## src/rtl/apb_regbus_bridge.sv

```systemverilog
// APB slave front-end for the register file: turns APB transfers into one-hot
// read/write strobes and muxes the register outputs back onto prdata.
module apb_regbus_bridge #(
  parameter int                  NB_REGS   = 12,
  parameter int                  DATA_W    = 16,
  parameter int                  ADDR_W    = 8,
  parameter logic [ADDR_W-1:0]   BASE_ADDR = '0,
  parameter logic [NB_REGS-1:0]  RO_MASK   = '0
) (
  input  logic                      clk,
  input  logic                      rst,
  input  logic                      psel,
  input  logic                      penable,
  input  logic                      pwrite,
  input  logic [ADDR_W-1:0]         paddr,
  input  logic [DATA_W-1:0]         pwdata,
  output logic [DATA_W-1:0]         prdata,
  output logic                      pready,
  output logic                      pslverr,
  output logic [NB_REGS-1:0]        read,
  output logic [NB_REGS-1:0]        write,
  output logic [DATA_W-1:0]         wdata,
  input  logic [NB_REGS*DATA_W-1:0] q_bus
);

  typedef enum logic [2:0] {IDLE, ACC_W, ACC_R1, ACC_R2, ACC_ERR} state_t;

  state_t              state_q;
  logic [DATA_W-1:0]   prdata_q, wdata_q, rd_mux_d;
  logic                pready_q, pslverr_q;
  logic [NB_REGS-1:0]  read_q, write_q, dec_oh_d;
  logic [ADDR_W-1:0]   off_d;
  logic [ADDR_W-2:0]   idx_d;
  logic                ro_hit_d, valid_d;

  assign off_d = paddr - BASE_ADDR;
  assign idx_d = off_d[ADDR_W-1:1];

  // One-hot decode; an index past the last register leaves dec_oh_d empty.
  always_comb begin
    dec_oh_d = '0;
    ro_hit_d = 1'b0;
    for (int i = 0; i < NB_REGS; i++) begin
      if (idx_d == (ADDR_W-1)'(i)) begin
        dec_oh_d[i] = 1'b1;
        ro_hit_d    = RO_MASK[i];
      end
    end
  end

  assign valid_d = !off_d[0] && (|dec_oh_d);

  // The read strobe is still held in ACC_R1, so it doubles as the mux select.
  always_comb begin
    rd_mux_d = '0;
    for (int i = 0; i < NB_REGS; i++)
      if (read_q[i]) rd_mux_d = rd_mux_d | q_bus[i*DATA_W +: DATA_W];
  end

  always_ff @(posedge clk or posedge rst) begin
    if (rst) begin
      state_q   <= IDLE;
      prdata_q  <= '0;
      pready_q  <= 1'b0;
      pslverr_q <= 1'b0;
      read_q    <= '0;
      write_q   <= '0;
      wdata_q   <= '0;
    end else begin
      state_q   <= IDLE;
      prdata_q  <= '0;
      pready_q  <= 1'b0;
      pslverr_q <= 1'b0;
      read_q    <= '0;
      write_q   <= '0;
      case (state_q)
        IDLE: begin
          if (psel && !penable) begin
            if (!valid_d || (pwrite && ro_hit_d)) begin
              state_q   <= ACC_ERR;
              pready_q  <= 1'b1;
              pslverr_q <= 1'b1;
            end else if (pwrite) begin
              state_q  <= ACC_W;
              write_q  <= dec_oh_d;
              wdata_q  <= pwdata;
              pready_q <= 1'b1;
            end else begin
              state_q <= ACC_R1;
              read_q  <= dec_oh_d;
            end
          end
        end
        ACC_R1: begin
          if (psel) begin
            state_q  <= ACC_R2;
            prdata_q <= rd_mux_d;
            pready_q <= 1'b1;
          end
        end
        // ACC_W, ACC_R2 and ACC_ERR complete (or abort) back to IDLE.
        default: ;
      endcase
    end
  end

  assign prdata  = prdata_q;
  assign pready  = pready_q;
  assign pslverr = pslverr_q;
  assign read    = read_q;
  assign write   = write_q;
  assign wdata   = wdata_q;

endmodule

```

## config.mk

```make
export PLATFORM = asap7
export DESIGN_NAME = apb_regbus_bridge
export DESIGN_NICKNAME = d
export VERILOG_FILES = /design/src/rtl/apb_regbus_bridge.sv
export SDC_FILE = /design/constraint.sdc
export NUM_CORES = 1
export LEC_CHECK = 0
export BUFFER_PORTS_ARGS = -buffer_cell BUFx2_ASAP7_75t_R
export CORE_AREA = 3 3 12.3 16.1
export CORNER = WC
export DETAILED_ROUTE_END_ITERATION = 8
export DIE_AREA = 0 0 15.3 19.1
export PLACE_DENSITY = 0.82
export SYNTH_ARGS = -nofsm -noshare
export SYNTH_HDL_FRONTEND = slang
export SYNTH_SLANG_ARGS = --single-unit
```

## constraint.sdc

```tcl
# times in ps, capacitances in fF
create_clock -name clk -period 440 [get_ports clk]
set_clock_uncertainty 10 [all_clocks]
set_input_delay 0 -clock clk [delete_from_list [all_inputs] [get_ports clk]]
set_output_delay 0 -clock clk [all_outputs]
set_load 1 [all_outputs]
```

* Word level (Yosys, flattened, before mapping)
Cells that the tools add are included.
** Word-level totals
- Output and inout port bits :: 58
- Bits in registers :: 61
- Logic and storage cells :: 85
** Operators by class
- Reduce and logical (&&, ||, !) cells :: 8
- Equal/unequal tests :: 12
- Multiplexer cells :: 47
- Bitwise logic cells :: 11
** Operators with widths (number)
- 16-bit 2-to-1 mux :: 14
- 16-bit bitwise OR :: 11
- 12-bit 2-to-1 mux :: 8
- 7-bit by 3-bit equality test with 1-bit output (second input constant) :: 4
- 7-bit by 4-bit equality test with 1-bit output (second input constant) :: 4
- 1-bit 2-to-1 mux :: 19
- 7-bit by 2-bit equality test with 1-bit output (second input constant) :: 2
- 12-bit OR reduction :: 1
- 7-bit by 1-bit equality test with 1-bit output (second input constant) :: 1
- 7-bit logical NOT :: 1
- 3-bit 2-to-1 mux :: 2
- 3-bit one-hot mux with 2 select lines :: 1
- 2-bit 2-to-1 mux :: 2
- 4-bit AND reduction :: 1
- 3-bit by 2-bit equality test with 1-bit output (second input constant) :: 1
- 3-bit logical NOT :: 1
- 1-bit logical AND :: 2
- 1-bit logical NOT :: 2
- 1-bit one-hot mux with 2 select lines :: 1

* Depth between registers and ports, before layout
Gate-level depths: netlist of the first run.
- Depth after elaboration :: 25
- Mapped depth :: 6
- Depth with buffers taken out :: 4

* Worst setup path after synthesis of the first run
Ideal clock, no wire load.
- Path kind :: flip-flop to flip-flop
- From :: register, netlist name pslverr
- To :: register write_q[7], in the netlist write[7]
- Period minus slack after synthesis :: 348.4 ps
- Library setup time :: 36.2 ps
- Stages on the path, launching flop included :: 6
- Arrival :: 302.2 ps
- Setup slack :: 91.6 ps
- Data required time :: 393.8 ps
- Path buffers :: 1
- Cells stage by stage :: DFFASRHQNx1 AND3x4 AND3x1 AND3x2 BUFx6f AND4x2
** RTL lines
- end signal, assigned :: RTL line 85 : write_q <= dec_oh_d;
- end, declared :: RTL line 31 : logic [NB_REGS-1:0] read_q, write_q, dec_oh_d;

==> tab_implementation.tex, run 1 <==
\begin{tabular}{lr}
\hline
Metric & Value \\
\hline
\multicolumn{2}{l}{\textbf{STA}} \\
\quad Final clock period utilization by the worst path & 0.945 \\
\quad Final hold violation count & 0 \\
\quad Unrepaired setup endpoints after global routing & no \\
\quad Setup TNS & 0 ps \\
\quad Max-slew violation total from the final report & 0 \\
\quad Transition time at the pin with the least slew margin & 193 ps \\
\quad Worst hold slack & 4.43 ps \\
\quad Final critical-path setup slack & 24.4 ps \\
\quad Total setup violations reported at the end of the flow & 0 \\
\quad Relative slew slack & 0.396 \\
\quad Final period demand of the worst path & 416 ps \\
\quad Peak clock frequency supported by timing & 2410 MHz \\
\multicolumn{2}{l}{\textbf{Setup path}} \\
\quad Critical path cell sequence & AND3x4 -> AND4x2 -> BUFx3 -> AO21x1 -> OA21x2 -> BUFx2 \\
\quad Startpoint type of the worst setup path & flip-flop \\
\quad Setup crit end kind & flip-flop \\
\quad Family with the most delay on the worst path & simple AND/OR/NAND/NOR gates \\
\quad Max stage delay cell, worst path & DFFASRHQNx1\_ASAP7\_75t\_R \\
\quad Maximum fanout along the worst path & 12 \\
\quad Critical path's largest stage delay & 96 ps \\
\quad Data required time of the critical path & 490 ps \\
\quad CP Data Arrival Time & 465 ps \\
\quad Critical path class & reg2reg \\
\quad Buffering stage count on the worst path with inverters included & 2 \\
\multicolumn{2}{l}{\textbf{Drt}} \\
\quad Residual DRC count & 0 \\
\quad Top Metal Used & M5 \\
\quad Drt via density & 6.68 \\
\quad Wire length on M3 & 1.09 mm \\
\quad Wire length reported by the detailed router & 2.65 mm \\
\quad Routed length per placed instance & 2.85 microns \\
\quad Number of DRC markers in iteration 0 & 173 \\
\quad 1st-pass router iterations & 4 \\
\quad Routed wire length on M4 & 559 microns \\
\quad Detail Route Antenna Nets & 0 \\
\quad Number of vias in the routed layout & 6197 \\
\quad Wire length on M2 & 658 microns \\
\multicolumn{2}{l}{\textbf{Flow run}} \\
\quad Number of max-cap violations & 0 \\
\multicolumn{2}{l}{\textbf{Layout}} \\
\quad Reg area & 22.7 sq um \\
\quad Multi-input gate area in the final layout & 23.7 sq um \\
\quad Final-layout fill cell count & 568 \\
\quad Most frequent cells in the layout & 423 x BUFx2\_ASAP7\_75t\_R, 80 x AO22x1\_ASAP7\_75t\_R, 64 x INVx1\_ASAP7\_75t\_R \\
\quad Share of layout cells above drive strength 1 & 0.585 \\
\quad Area added between synthesis and finish & 70.3\% \\
\quad ANT cells & 0 \\
\quad Commonest non-fill, non-tap cell in the layout & BUFx2\_ASAP7\_75t\_R \\
\quad Nets@finish & 1050 \\
\multicolumn{2}{l}{\textbf{Pwr}} \\
\quad Power Dens Cells & 2970 mW/mm\^{}2 \\
\quad Clock power share & 0.366 \\
\quad Power, Total & 0.260 mW \\
\quad Leakage dissipation & 1040 nW \\
\quad Switching pwr & 0.0817 mW \\
\quad Proportion of total power due to net switching & 0.314 \\
\quad Internal power & 0.178 mW \\
\quad Part of the total power dissipated in combinational logic & 0.307 \\
\quad Worst IR drop on VDD & 0.00125 V \\
\quad Sequential fraction of design power & 0.327 \\
\multicolumn{2}{l}{\textbf{Clocking}} \\
\quad Clock root cell & BUFx4\_ASAP7\_75t\_R \\
\quad CTS tree & built \\
\quad Clock input transition at the sequential cells of the worst setup and hold paths & 34 ps \\
\quad Clock H-tree levels & 3 \\
\quad Clock insertion delay at the later pin of the skew report & 90 ps \\
\quad TritonCTS buffer count & 9 \\
\quad Maximum root-to-sink buffer count & 2 \\
\quad Total clock sinks & 60 \\
\multicolumn{2}{l}{\textbf{Floorplan}} \\
\quad Count of pins on the block boundary & 279 \\
\quad Area of the die & 292 sq um \\
\quad Standard-cell row count & 47 \\
\quad Die Wd & 15.3 microns \\
\quad Placeable core region & 117 sq um \\
\quad Starting density of the core & 0.439 \\
\quad Die H & 19.1 microns \\
\multicolumn{2}{l}{\textbf{GRT}} \\
\quad Number of global-route vias before repair & 6008 \\
\quad Overall track demand over capacity in global routing & 0.105 \\
\quad Global-route wire length before repair & 3.71 mm \\
\quad Maximum number of pins on one net before global-route repair & 39 \\
\quad Total gr overflow & 0 \\
\multicolumn{2}{l}{\textbf{Synth}} \\
\quad Mapped cell area & 51.4 sq um \\
\quad Number of distinct library cell variants in the gate-level netlist after synthesis & 25 \\
\quad Sequential fraction of the synthesis area & 0.442 \\
\quad Number of warnings reported in the yosys synthesis log & 1 \\
\quad Average size of a mapped cell & 0.144 sq um \\
\quad Number of storage elements in the synthesis netlist & 60 \\
\quad Post-synthesis cell count & 356 \\
\multicolumn{2}{l}{\textbf{Outcome}} \\
\quad Run status & completed \\
\multicolumn{2}{l}{\textbf{Placed design}} \\
\quad Gp weighted congestion & 0.557 \\
\quad Worst slack, placed & 42.7 ps \\
\quad Sum of net half-perimeters after detailed placement & 2.09 mm \\
\quad Number of port buffers & 278 \\
\multicolumn{2}{l}{\textbf{Min path}} \\
\quad Worst min path class & in2reg \\
\hline
\end{tabular}
-- power by group through the flow --
stage               Combinational (mW)  Clock (mW)  Sequential [mW]
floorplan                       0.0262           0           0.0868
global placement                0.0608           0           0.0869
detailed placement              0.0621           0           0.0871
CTS                             0.0783      0.0952           0.0850
global route                    0.0832       0.100           0.0852
finish                          0.0799      0.0953           0.0850
-- cell type report --
class,instances,share of cell area
sequential,60,0.260
clock buffer,11,0.0148
clock inverter,5,0.00466
timing repair buffer,425,0.355
multi-input combinational,206,0.270
inverter,67,0.0343
tie,60,0.0300
tap,94,0.0313
-- synthesized netlist by cell type --
cell                     number  area share
INVx3_ASAP7_75t_R             1      0.0014
BUFx2_ASAP7_75t_R            16       0.023
NAND2x2_ASAP7_75t_R           1      0.0028
AO22x1_ASAP7_75t_R           80        0.20
OR4x1_ASAP7_75t_R            16       0.032
INVx1_ASAP7_75t_R            65       0.055
AND4x1_ASAP7_75t_R            5      0.0099
NOR2x1_ASAP7_75t_R            3      0.0051
DFFASRHQNx1_ASAP7_75t_R      60        0.44
AO221x1_ASAP7_75t_R          16       0.045
AO21x2_ASAP7_75t_R            1      0.0020
AND3x2_ASAP7_75t_R            2      0.0040
AND2x2_ASAP7_75t_R            3      0.0051
AND4x2_ASAP7_75t_R            2      0.0045
INVx2_ASAP7_75t_R             1      0.0011
TIEHIx1_ASAP7_75t_R           1     0.00085
AND3x1_ASAP7_75t_R           24       0.041
OA21x2_ASAP7_75t_R           32       0.064
BUFx4f_ASAP7_75t_R            2      0.0045
AO21x1_ASAP7_75t_R           17       0.029
NAND3x1_ASAP7_75t_R           1      0.0031
BUFx6f_ASAP7_75t_R            4       0.011
OR2x2_ASAP7_75t_R             1      0.0017
AOI211x1_ASAP7_75t_R          1      0.0034
AND3x4_ASAP7_75t_R            1      0.0040
-- metrics by stage --
stage	utilization	instances	area (sq um)
after floorplan	-	415	54.0
after global placement	0.643	769	75.4
after detailed placement	0.643	769	75.4
after CTS	0.746	927	87.5
after global routing	0.747	928	87.5
final	0.747	928	87.5
-- state kept, by name, indices dropped and copies added (netlist names) --
register,count
prdata,16
pready,1
state_q,2
read,12
pslverr,1
wdata,16
write,12
-- per-layer routing --
metal,global-route usage,up-vias
M5,0.0792,0
M7,0,-
M3,0.188,707
M2,0.181,3107
M6,0,0
M4,0.0726,182
M1,-,2201
-- worst min-delay path, cell delays in order --
cell	delay [ps]
BUFx2_ASAP7_75t_R	20
AO22x1_ASAP7_75t_R	27
OR4x1_ASAP7_75t_R	21
OA21x2_ASAP7_75t_R	29
-- logic make-up after synthesis --
logic type	synth area share
AO/OA/AOI/OAI	0.347
buffers and inverters	0.0964
flip-flops	0.442
other	0.000851
AND/OR/NAND/NOR	0.113
-- final timing paths --
| check | from | end | slack, ps | depth (start not counted) |
|---|---|---|---|---|
| worst max-delay path | pslverr | wdata[5] | 24 | 6 |
| worst min-delay path | q_bus[43] | prdata[11] | 4 | 4 |
| worst max register to register | pslverr | wdata[5] | 24 | 6 |
| worst min register to register | wdata[8] | wdata[8] | 138 | 4 |
| max in group asynchronous | rst | prdata[6] | 271 | 6 |
| min in group asynchronous | rst | pready | 18 | 5 |
-- timing repair --
action | 4_1_cts | 5_1_grt
setup buffers | 0 | 0
hold buffers | 142 | 1
endpoints found under the setup margin | 0 | 8
hold endpoints to repair | 104 | 1
gates resized for setup | 0 | 1
No activity file was read; power rests on OpenSTA's default activity.
==> run 2: changes to the inputs <==
--- a/config.mk
+++ b/config.mk
@@ -7,9 +7,9 @@
 export LEC_CHECK = 0
 export BUFFER_PORTS_ARGS = -buffer_cell BUFx2_ASAP7_75t_R
-export CORE_AREA = 3 3 12.3 16.1
+export CORE_AREA = 3 3 12 15.7
 export CORNER = WC
 export DETAILED_ROUTE_END_ITERATION = 8
-export DIE_AREA = 0 0 15.3 19.1
-export PLACE_DENSITY = 0.82
+export DIE_AREA = 0 0 15 18.7
+export PLACE_DENSITY = 0.86
 export SYNTH_ARGS = -nofsm -noshare
 export SYNTH_HDL_FRONTEND = slang
==> constraint.sdc (replaced) <==
# times in ps, capacitances in fF
create_clock -name clk -period 500 [get_ports clk]
set_clock_uncertainty 10 [all_clocks]
set_input_delay 0 -clock clk [delete_from_list [all_inputs] [get_ports clk]]
set_output_delay 0 -clock clk [all_outputs]
set_load 0.5 [all_outputs]
==> tab_implementation.tex, run 2 (synthesized netlist as in run 1, its figures left out) <==
\begin{tabular}{lr}
\hline
Metric & Value \\
\hline
\multicolumn{2}{l}{\textbf{Floorplan}} \\
\quad Die Wd & 15 microns \\
\quad Placeable core region & 111 sq um \\
\quad Count of pins on the block boundary & 279 \\
\quad Starting density of the core & 0.462 \\
\quad Area of the die & 281 sq um \\
\quad Die H & 18.7 microns \\
\quad Standard-cell row count & 46 \\
\multicolumn{2}{l}{\textbf{Layout}} \\
\quad Nets@finish & 1050 \\
\quad ANT cells & 0 \\
\quad Most frequent cells in the layout & 425 x BUFx2\_ASAP7\_75t\_R, 80 x AO22x1\_ASAP7\_75t\_R, 64 x INVx1\_ASAP7\_75t\_R \\
\quad Share of layout cells above drive strength 1 & 0.584 \\
\quad Area added between synthesis and finish & 70.3\% \\
\quad Commonest non-fill, non-tap cell in the layout & BUFx2\_ASAP7\_75t\_R \\
\multicolumn{2}{l}{\textbf{Flow run}} \\
\quad Number of max-cap violations & 0 \\
\multicolumn{2}{l}{\textbf{GRT}} \\
\quad Number of global-route vias before repair & 6172 \\
\quad Global-route wire length before repair & 3.84 mm \\
\quad Maximum number of pins on one net before global-route repair & 53 \\
\quad Overall track demand over capacity in global routing & 0.114 \\
\quad Total gr overflow & 0 \\
\multicolumn{2}{l}{\textbf{Drt}} \\
\quad 1st-pass router iterations & 3 \\
\quad Detail Route Antenna Nets & 0 \\
\quad Wire length on M3 & 1.18 mm \\
\quad Routed length per placed instance & 2.97 microns \\
\quad Number of DRC markers in iteration 0 & 181 \\
\quad Routed wire length on M4 & 551 microns \\
\quad Number of vias in the routed layout & 6362 \\
\quad Drt via density & 6.87 \\
\quad Wire length on M2 & 700 microns \\
\quad Residual DRC count & 0 \\
\quad Wire length reported by the detailed router & 2.75 mm \\
\quad Top Metal Used & M5 \\
\multicolumn{2}{l}{\textbf{Clocking}} \\
\quad TritonCTS buffer count & 9 \\
\quad Clock root cell & BUFx4\_ASAP7\_75t\_R \\
\quad Setup Buffers After CTS & 0 \\
\quad CTS tree & built \\
\quad Clock insertion delay at the later pin of the skew report & 93 ps \\
\quad Clock input transition at the sequential cells of the worst setup and hold paths & 36 ps \\
\quad Hold-fix buffers, CTS & 144 \\
\quad Clock H-tree levels & 3 \\
\quad Maximum root-to-sink buffer count & 2 \\
\quad Total clock sinks & 60 \\
\quad Cells resized by post-CTS repair & 0 \\
\multicolumn{2}{l}{\textbf{Placed design}} \\
\quad Gp weighted congestion & 0.561 \\
\quad Sum of net half-perimeters after detailed placement & 2.06 mm \\
\quad Number of port buffers & 278 \\
\multicolumn{2}{l}{\textbf{STA}} \\
\quad Max-slew violation total from the final report & 0 \\
\quad Final period demand of the worst path & 464 ps \\
\quad Final hold violation count & 0 \\
\quad Relative slew slack & 0.215 \\
\quad Setup TNS & 0 ps \\
\quad Peak clock frequency supported by timing & 2160 MHz \\
\quad Final clock period utilization by the worst path & 0.928 \\
\quad Transition time at the pin with the least slew margin & 251 ps \\
\quad Unrepaired setup endpoints after global routing & no \\
\quad Total setup violations reported at the end of the flow & 0 \\
\multicolumn{2}{l}{\textbf{Setup path}} \\
\quad Maximum fanout along the worst path & 11 \\
\quad Setup crit end kind & flip-flop \\
\quad Cell repeated most along the worst path & BUFx2\_ASAP7\_75t\_R \\
\quad Critical path class & reg2reg \\
\quad CP Data Arrival Time & 518 ps \\
\quad Max stage delay cell, worst path & AND4x1\_ASAP7\_75t\_R \\
\quad Startpoint type of the worst setup path & flip-flop \\
\quad Worst reg2reg setup slack & 36 ps \\
\quad Critical path cell sequence & AND3x4 -> AND4x1 -> BUFx2 -> AO21x1 -> OA21x2 -> BUFx2 \\
\quad Data required time of the critical path & 554 ps \\
\quad Critical path's largest stage delay & 105 ps \\
\multicolumn{2}{l}{\textbf{Pwr}} \\
\quad Worst IR drop on VDD & 0.00135 V \\
\quad Power, Total & 0.229 mW \\
\quad Leakage dissipation & 1040 nW \\
\quad Power Dens Cells & 2610 mW/mm\^{}2 \\
\multicolumn{2}{l}{\textbf{Min path}} \\
\quad Worst min path class & in2async \\
\multicolumn{2}{l}{\textbf{Outcome}} \\
\quad Run status & completed \\
\hline
\end{tabular}
[run 2: cell types whose count changed in the layout (fill, tap and decap cells not counted), sizes merged]
cell	delta
BUF	-1
CKINVDC	+1
[run 2: area by class of cell]
cell class / instances / area [sq um]
Fill cell: 516 / 23.8
Inverter: 67 / 3.00
Clock buffer: 10 / 1.09
Tie cell: 60 / 2.62
Multi-Input combinational cell: 206 / 23.7
Clock inverter: 6 / 0.773
Tap cell: 92 / 2.68
Timing Repair Buffer: 425 / 31.0
Sequential cell: 60 / 22.7
[run 2: final timing paths]
path / depth (start not counted) / to / startpoint
setup reg to reg: 6 / wdata[10] / pslverr
setup / recovery: 6 / wdata[10] / pslverr
max in group asynchronous: 5 / pready / rst
hold / removal: 4 / prdata[7] / rst
min in group clk: 5 / wdata[13] / pwdata[13]
hold reg to reg: 4 / wdata[8] / wdata[8]
[run 2: critical path, delay by kind of cell (launching register included)]
| kind | cells | cell delay (ps) |
|---|---|---|
| compound gates | 2 | 72 |
| buf+inv | 2 | 101 |
| flops | 1 | 97 |
| simple gates | 2 | 152 |
[run 2: metal layers]
| metal | vias to the layer above | track usage |
|---|---|---|
| M4 | 177 | 0.0785 |
| M2 | 3204 | 0.196 |
| M6 | 0 | 0 |
| M3 | 780 | 0.212 |
| M1 | 2201 | - |
| M7 | - | 0 |
| M5 | 0 | 0.0763 |
[run 2: power by group]
part / internal [mW] / switching (mW) / leakage (nW)
clock: 0.0360 / 0.0475 / 27.5
sequential: 0.0729 / 0.00184 / 113
combinational: 0.0422 / 0.0271 / 902
[run 2: per-stage QoR]
step	setup slack (ps)	hold WS, ps	util	area, sq um	cells
after floorplan	152	4.85	-	54.0	415
after global routing	32.3	0.640	0.787	87.6	926
after CTS	52.0	2.83	0.787	87.6	926
after detailed placement	82.4	30.6	0.675	75.2	766
final	36.2	1.03	0.787	87.6	926
after global placement	88.2	30.3	0.675	75.2	766
==> run 3: changes to the inputs <==
- ABC_AREA: not set -> 1
- CORE_AREA: 3 3 12 15.7 -> 3 3 12.6 16.6
- CTS_CLUSTER_SIZE: not set -> 20
- DIE_AREA: 0 0 15 18.7 -> 0 0 15.6 19.6
==> tab_implementation.tex, run 3 <==
\begin{tabular}{lr}
\hline
Metric & Value \\
\hline
\multicolumn{2}{l}{\textbf{Outcome}} \\
\quad Run status & completed \\
\multicolumn{2}{l}{\textbf{Layout}} \\
\quad Most frequent cells in the layout & 505 x BUFx2\_ASAP7\_75t\_R, 68 x NAND2x1\_ASAP7\_75t\_R, 66 x AOI22x1\_ASAP7\_75t\_R \\
\quad Final-layout fill cell count & 472 \\
\quad ANT cells & 0 \\
\quad Nets@finish & 1223 \\
\quad Commonest non-fill, non-tap cell in the layout & BUFx2\_ASAP7\_75t\_R \\
\quad Share of layout cells above drive strength 1 & 0.566 \\
\quad Area added between synthesis and finish & 67.8\% \\
\quad Final core occ & 0.831 \\
\multicolumn{2}{l}{\textbf{Floorplan}} \\
\quad Die H & 19.6 microns \\
\quad Area of the die & 306 sq um \\
\quad Die Wd & 15.6 microns \\
\quad Standard-cell row count & 49 \\
\quad Placeable core region & 126 sq um \\
\quad Starting density of the core & 0.495 \\
\quad Count of pins on the block boundary & 279 \\
\multicolumn{2}{l}{\textbf{Synth}} \\
\quad Share of the synthesized area in the top cell type & 0.363 \\
\quad Most common cell in the synthesized netlist & NAND2x1\_ASAP7\_75t\_R \\
\quad Cell types occupying the most area after synthesis & DFFASRHQNx1\_ASAP7\_75t\_R 36\%, AOI22x1\_ASAP7\_75t\_R 15\%, NAND2x1\_ASAP7\_75t\_R 9.5\%, NOR2x2\_ASAP7\_75t\_R 4.7\%, OAI21x1\_ASAP7\_75t\_R 4.7\% \\
\quad Post-synthesis cell count & 443 \\
\quad Number of warnings reported in the yosys synthesis log & 1 \\
\quad Async set-reset flop share out of synthesis & 1.00 \\
\quad Average size of a mapped cell & 0.141 sq um \\
\quad Leading post-synthesis cells by instance count & 68 x NAND2x1\_ASAP7\_75t\_R, 66 x AOI22x1\_ASAP7\_75t\_R, 66 x INVx1\_ASAP7\_75t\_R, 60 x DFFASRHQNx1\_ASAP7\_75t\_R, 25 x OAI21x1\_ASAP7\_75t\_R \\
\quad Number of distinct library cell variants in the gate-level netlist after synthesis & 23 \\
\quad Mapped cell area & 62.7 sq um \\
\quad Post-synth top area cell & DFFASRHQNx1\_ASAP7\_75t\_R \\
\quad Number of storage elements in the synthesis netlist & 60 \\
\quad Top FF cell, synth & DFFASRHQNx1\_ASAP7\_75t\_R \\
\quad Sequential fraction of the synthesis area & 0.363 \\
\multicolumn{2}{l}{\textbf{Pwr}} \\
\quad Power Dens Cells & 2100 mW/mm\^{}2 \\
\quad Part of the total power dissipated in combinational logic & 0.302 \\
\quad Worst IR drop on VDD & 0.00109 V \\
\quad Leakage dissipation & 1270 nW \\
\quad Internal power & 0.140 mW \\
\quad Switching pwr & 0.0799 mW \\
\quad Proportion of total power due to net switching & 0.362 \\
\quad Sequential fraction of design power & 0.313 \\
\quad Clock power share & 0.385 \\
\multicolumn{2}{l}{\textbf{GRT}} \\
\quad Global-route wire length before repair & 4.09 mm \\
\quad Total gr overflow & 0 \\
\quad Overall track demand over capacity in global routing & 0.110 \\
\quad Number of global-route vias before repair & 6911 \\
\quad Maximum number of pins on one net before global-route repair & 50 \\
\multicolumn{2}{l}{\textbf{Setup path}} \\
\quad Setup crit end kind & flip-flop \\
\quad Endpoint of the lowest-slack register-to-register path & prdata[15] \\
\quad Maximum fanout along the worst path & 14 \\
\quad Critical path cell sequence & INVx1 -> AOI22x1 -> BUFx2 -> NAND2x1 -> BUFx2 -> NOR3x1 -> BUFx2 -> AOI21x1 -> BUFx2 \\
\quad R2r worst-path depth & 9 \\
\quad Data required time of the critical path & 551 ps \\
\quad Worst reg2reg setup slack & 11 ps \\
\quad Launch instance of the worst register-to-register path & read[6] \\
\quad Startpoint type of the worst setup path & flip-flop \\
\quad Critical path class & reg2reg \\
\quad Cell repeated most along the worst path & BUFx2\_ASAP7\_75t\_R \\
\quad CP Data Arrival Time & 540 ps \\
\quad Critical path's largest stage delay & 109 ps \\
\quad Max stage delay cell, worst path & INVx1\_ASAP7\_75t\_R \\
\multicolumn{2}{l}{\textbf{Clocking}} \\
\quad Setup Buffers After CTS & 0 \\
\quad Clock H-tree levels & 3 \\
\quad Clock insertion delay at the later pin of the skew report & 91 ps \\
\quad Clock root cell & BUFx4\_ASAP7\_75t\_R \\
\quad Cells resized by post-CTS repair & 0 \\
\quad TritonCTS buffer count & 9 \\
\quad Maximum root-to-sink buffer count & 2 \\
\quad Hold-fix buffers, CTS & 181 \\
\quad Clock input transition at the sequential cells of the worst setup and hold paths & 35 ps \\
\quad Total clock sinks & 60 \\
\quad CTS tree & built \\
\multicolumn{2}{l}{\textbf{Flow run}} \\
\quad Number of max-cap violations & 0 \\
\multicolumn{2}{l}{\textbf{Placed design}} \\
\quad Sum of net half-perimeters after detailed placement & 2.20 mm \\
\quad Number of port buffers & 278 \\
\quad Gp weighted congestion & 0.595 \\
\multicolumn{2}{l}{\textbf{Drt}} \\
\quad Number of vias in the routed layout & 7068 \\
\quad Detail Route Antenna Nets & 0 \\
\quad 1st-pass router iterations & 4 \\
\quad Routed length per placed instance & 2.70 microns \\
\quad Drt via density & 6.40 \\
\quad Wire length on M3 & 1.29 mm \\
\quad Wire length on M2 & 784 microns \\
\quad Wire length reported by the detailed router & 2.98 mm \\
\quad Routed wire length on M4 & 552 microns \\
\quad Number of DRC markers in iteration 0 & 123 \\
\quad Residual DRC count & 0 \\
\multicolumn{2}{l}{\textbf{STA}} \\
\quad Final clock period utilization by the worst path & 0.978 \\
\quad Relative slew slack & 0.256 \\
\quad Max-slew violation total from the final report & 0 \\
\quad Final period demand of the worst path & 489 ps \\
\quad Total setup violations reported at the end of the flow & 0 \\
\quad Peak clock frequency supported by timing & 2040 MHz \\
\quad Transition time at the pin with the least slew margin & 238 ps \\
\quad Setup TNS & 0 ps \\
\quad Final hold violation count & 0 \\
\multicolumn{2}{l}{\textbf{Min path}} \\
\quad Worst min path class & in2async \\
\hline
\end{tabular}
run 3: cell types whose count changed after synthesis, moves of 20 or more:
cell,change
OAI21x1_ASAP7_75t_R,+25
NOR2x2_ASAP7_75t_R,+20
OA21x2_ASAP7_75t_R,-32
AO22x1_ASAP7_75t_R,-66
NAND2x1_ASAP7_75t_R,+68
AOI22x1_ASAP7_75t_R,+66
run 3: power groups by stage:
stage / Clock [mW] / Combinational (mW) / Sequential, mW
final: 0.0850 / 0.0668 / 0.0691
after CTS: 0.0847 / 0.0635 / 0.0689
after global placement: 0 / 0.0507 / 0.0708
after global routing: 0.0886 / 0.0696 / 0.0691
after floorplan: 0 / 0.0181 / 0.0707
after detailed placement: 0 / 0.0517 / 0.0709
run 3: worst max path at each step:
stage	startpoint	end
after floorplan	pslverr	wdata[0]
after CTS	read[6]	prdata[15]
final	read[6]	prdata[15]
after detailed placement	pslverr	wdata[7]
after global placement	pslverr	wdata[1]
after global routing	read[7]	prdata[11]
run 3: cell families (layout without fill, tap and decap cells):
| family | count (synthesis) | after routing | synth area share |
|---|---|---|---|
| AND/OR/NAND/NOR | 163 | 163 | 0.287 |
| AO/OA/AOI/OAI | 122 | 122 | 0.261 |
| buffers and inverters | 97 | 602 | 0.0882 |
| flip-flops | 60 | 60 | 0.363 |
| other | 1 | 60 | 0.000698 |
run 3: metrics by stage:
stage | hold WS (ps) | cells | total power [mW] | setup slack (ps) | instance area [sq um]
3_3_place_gp | 29.4 | 869 | 0.121 | 114 | 87.4
4_1_cts | -15.5 | 1066 | 0.217 | 25.9 | 102
3_5_place_dp | 30.9 | 869 | 0.123 | 104 | 87.4
5_1_grt | 0.464 | 1105 | 0.227 | -0.182 | 105
6_report | 3.45 | 1105 | 0.221 | 11.0 | 105
2_1_floorplan | 0.265 | 502 | 0.0888 | 136 | 65.2
run 3: metal layers:
layer,part of all wire,track usage,vias up
M6,0,0,0
M2,0.26,0.187,3611
M1,-,-,2539
M7,0,0,-
M4,0.19,0.0760,178
M5,0.12,0.0811,0
M3,0.43,0.202,740
run 3: layout make-up:
class,count,area (sq um),area share
Clock buffer,10,1.12,0.0107
Clock inverter,6,0.569,0.00541
Inverter,76,3.50,0.0333
Multi-Input combinational cell,285,34.3,0.327
Sequential cell,60,22.7,0.216
Tap cell,98,2.86,0.0272
Tie cell,60,2.62,0.0250
Timing Repair Buffer,510,37.4,0.355
run 3: worst max-delay path: cells and delay by family, from the launching register on:
family,cells,cell delay [ps]
AND/OR/NAND/NOR,2,32
flip-flops,1,102
AO/OA/AOI/OAI,2,58
buffers and inverters,5,251
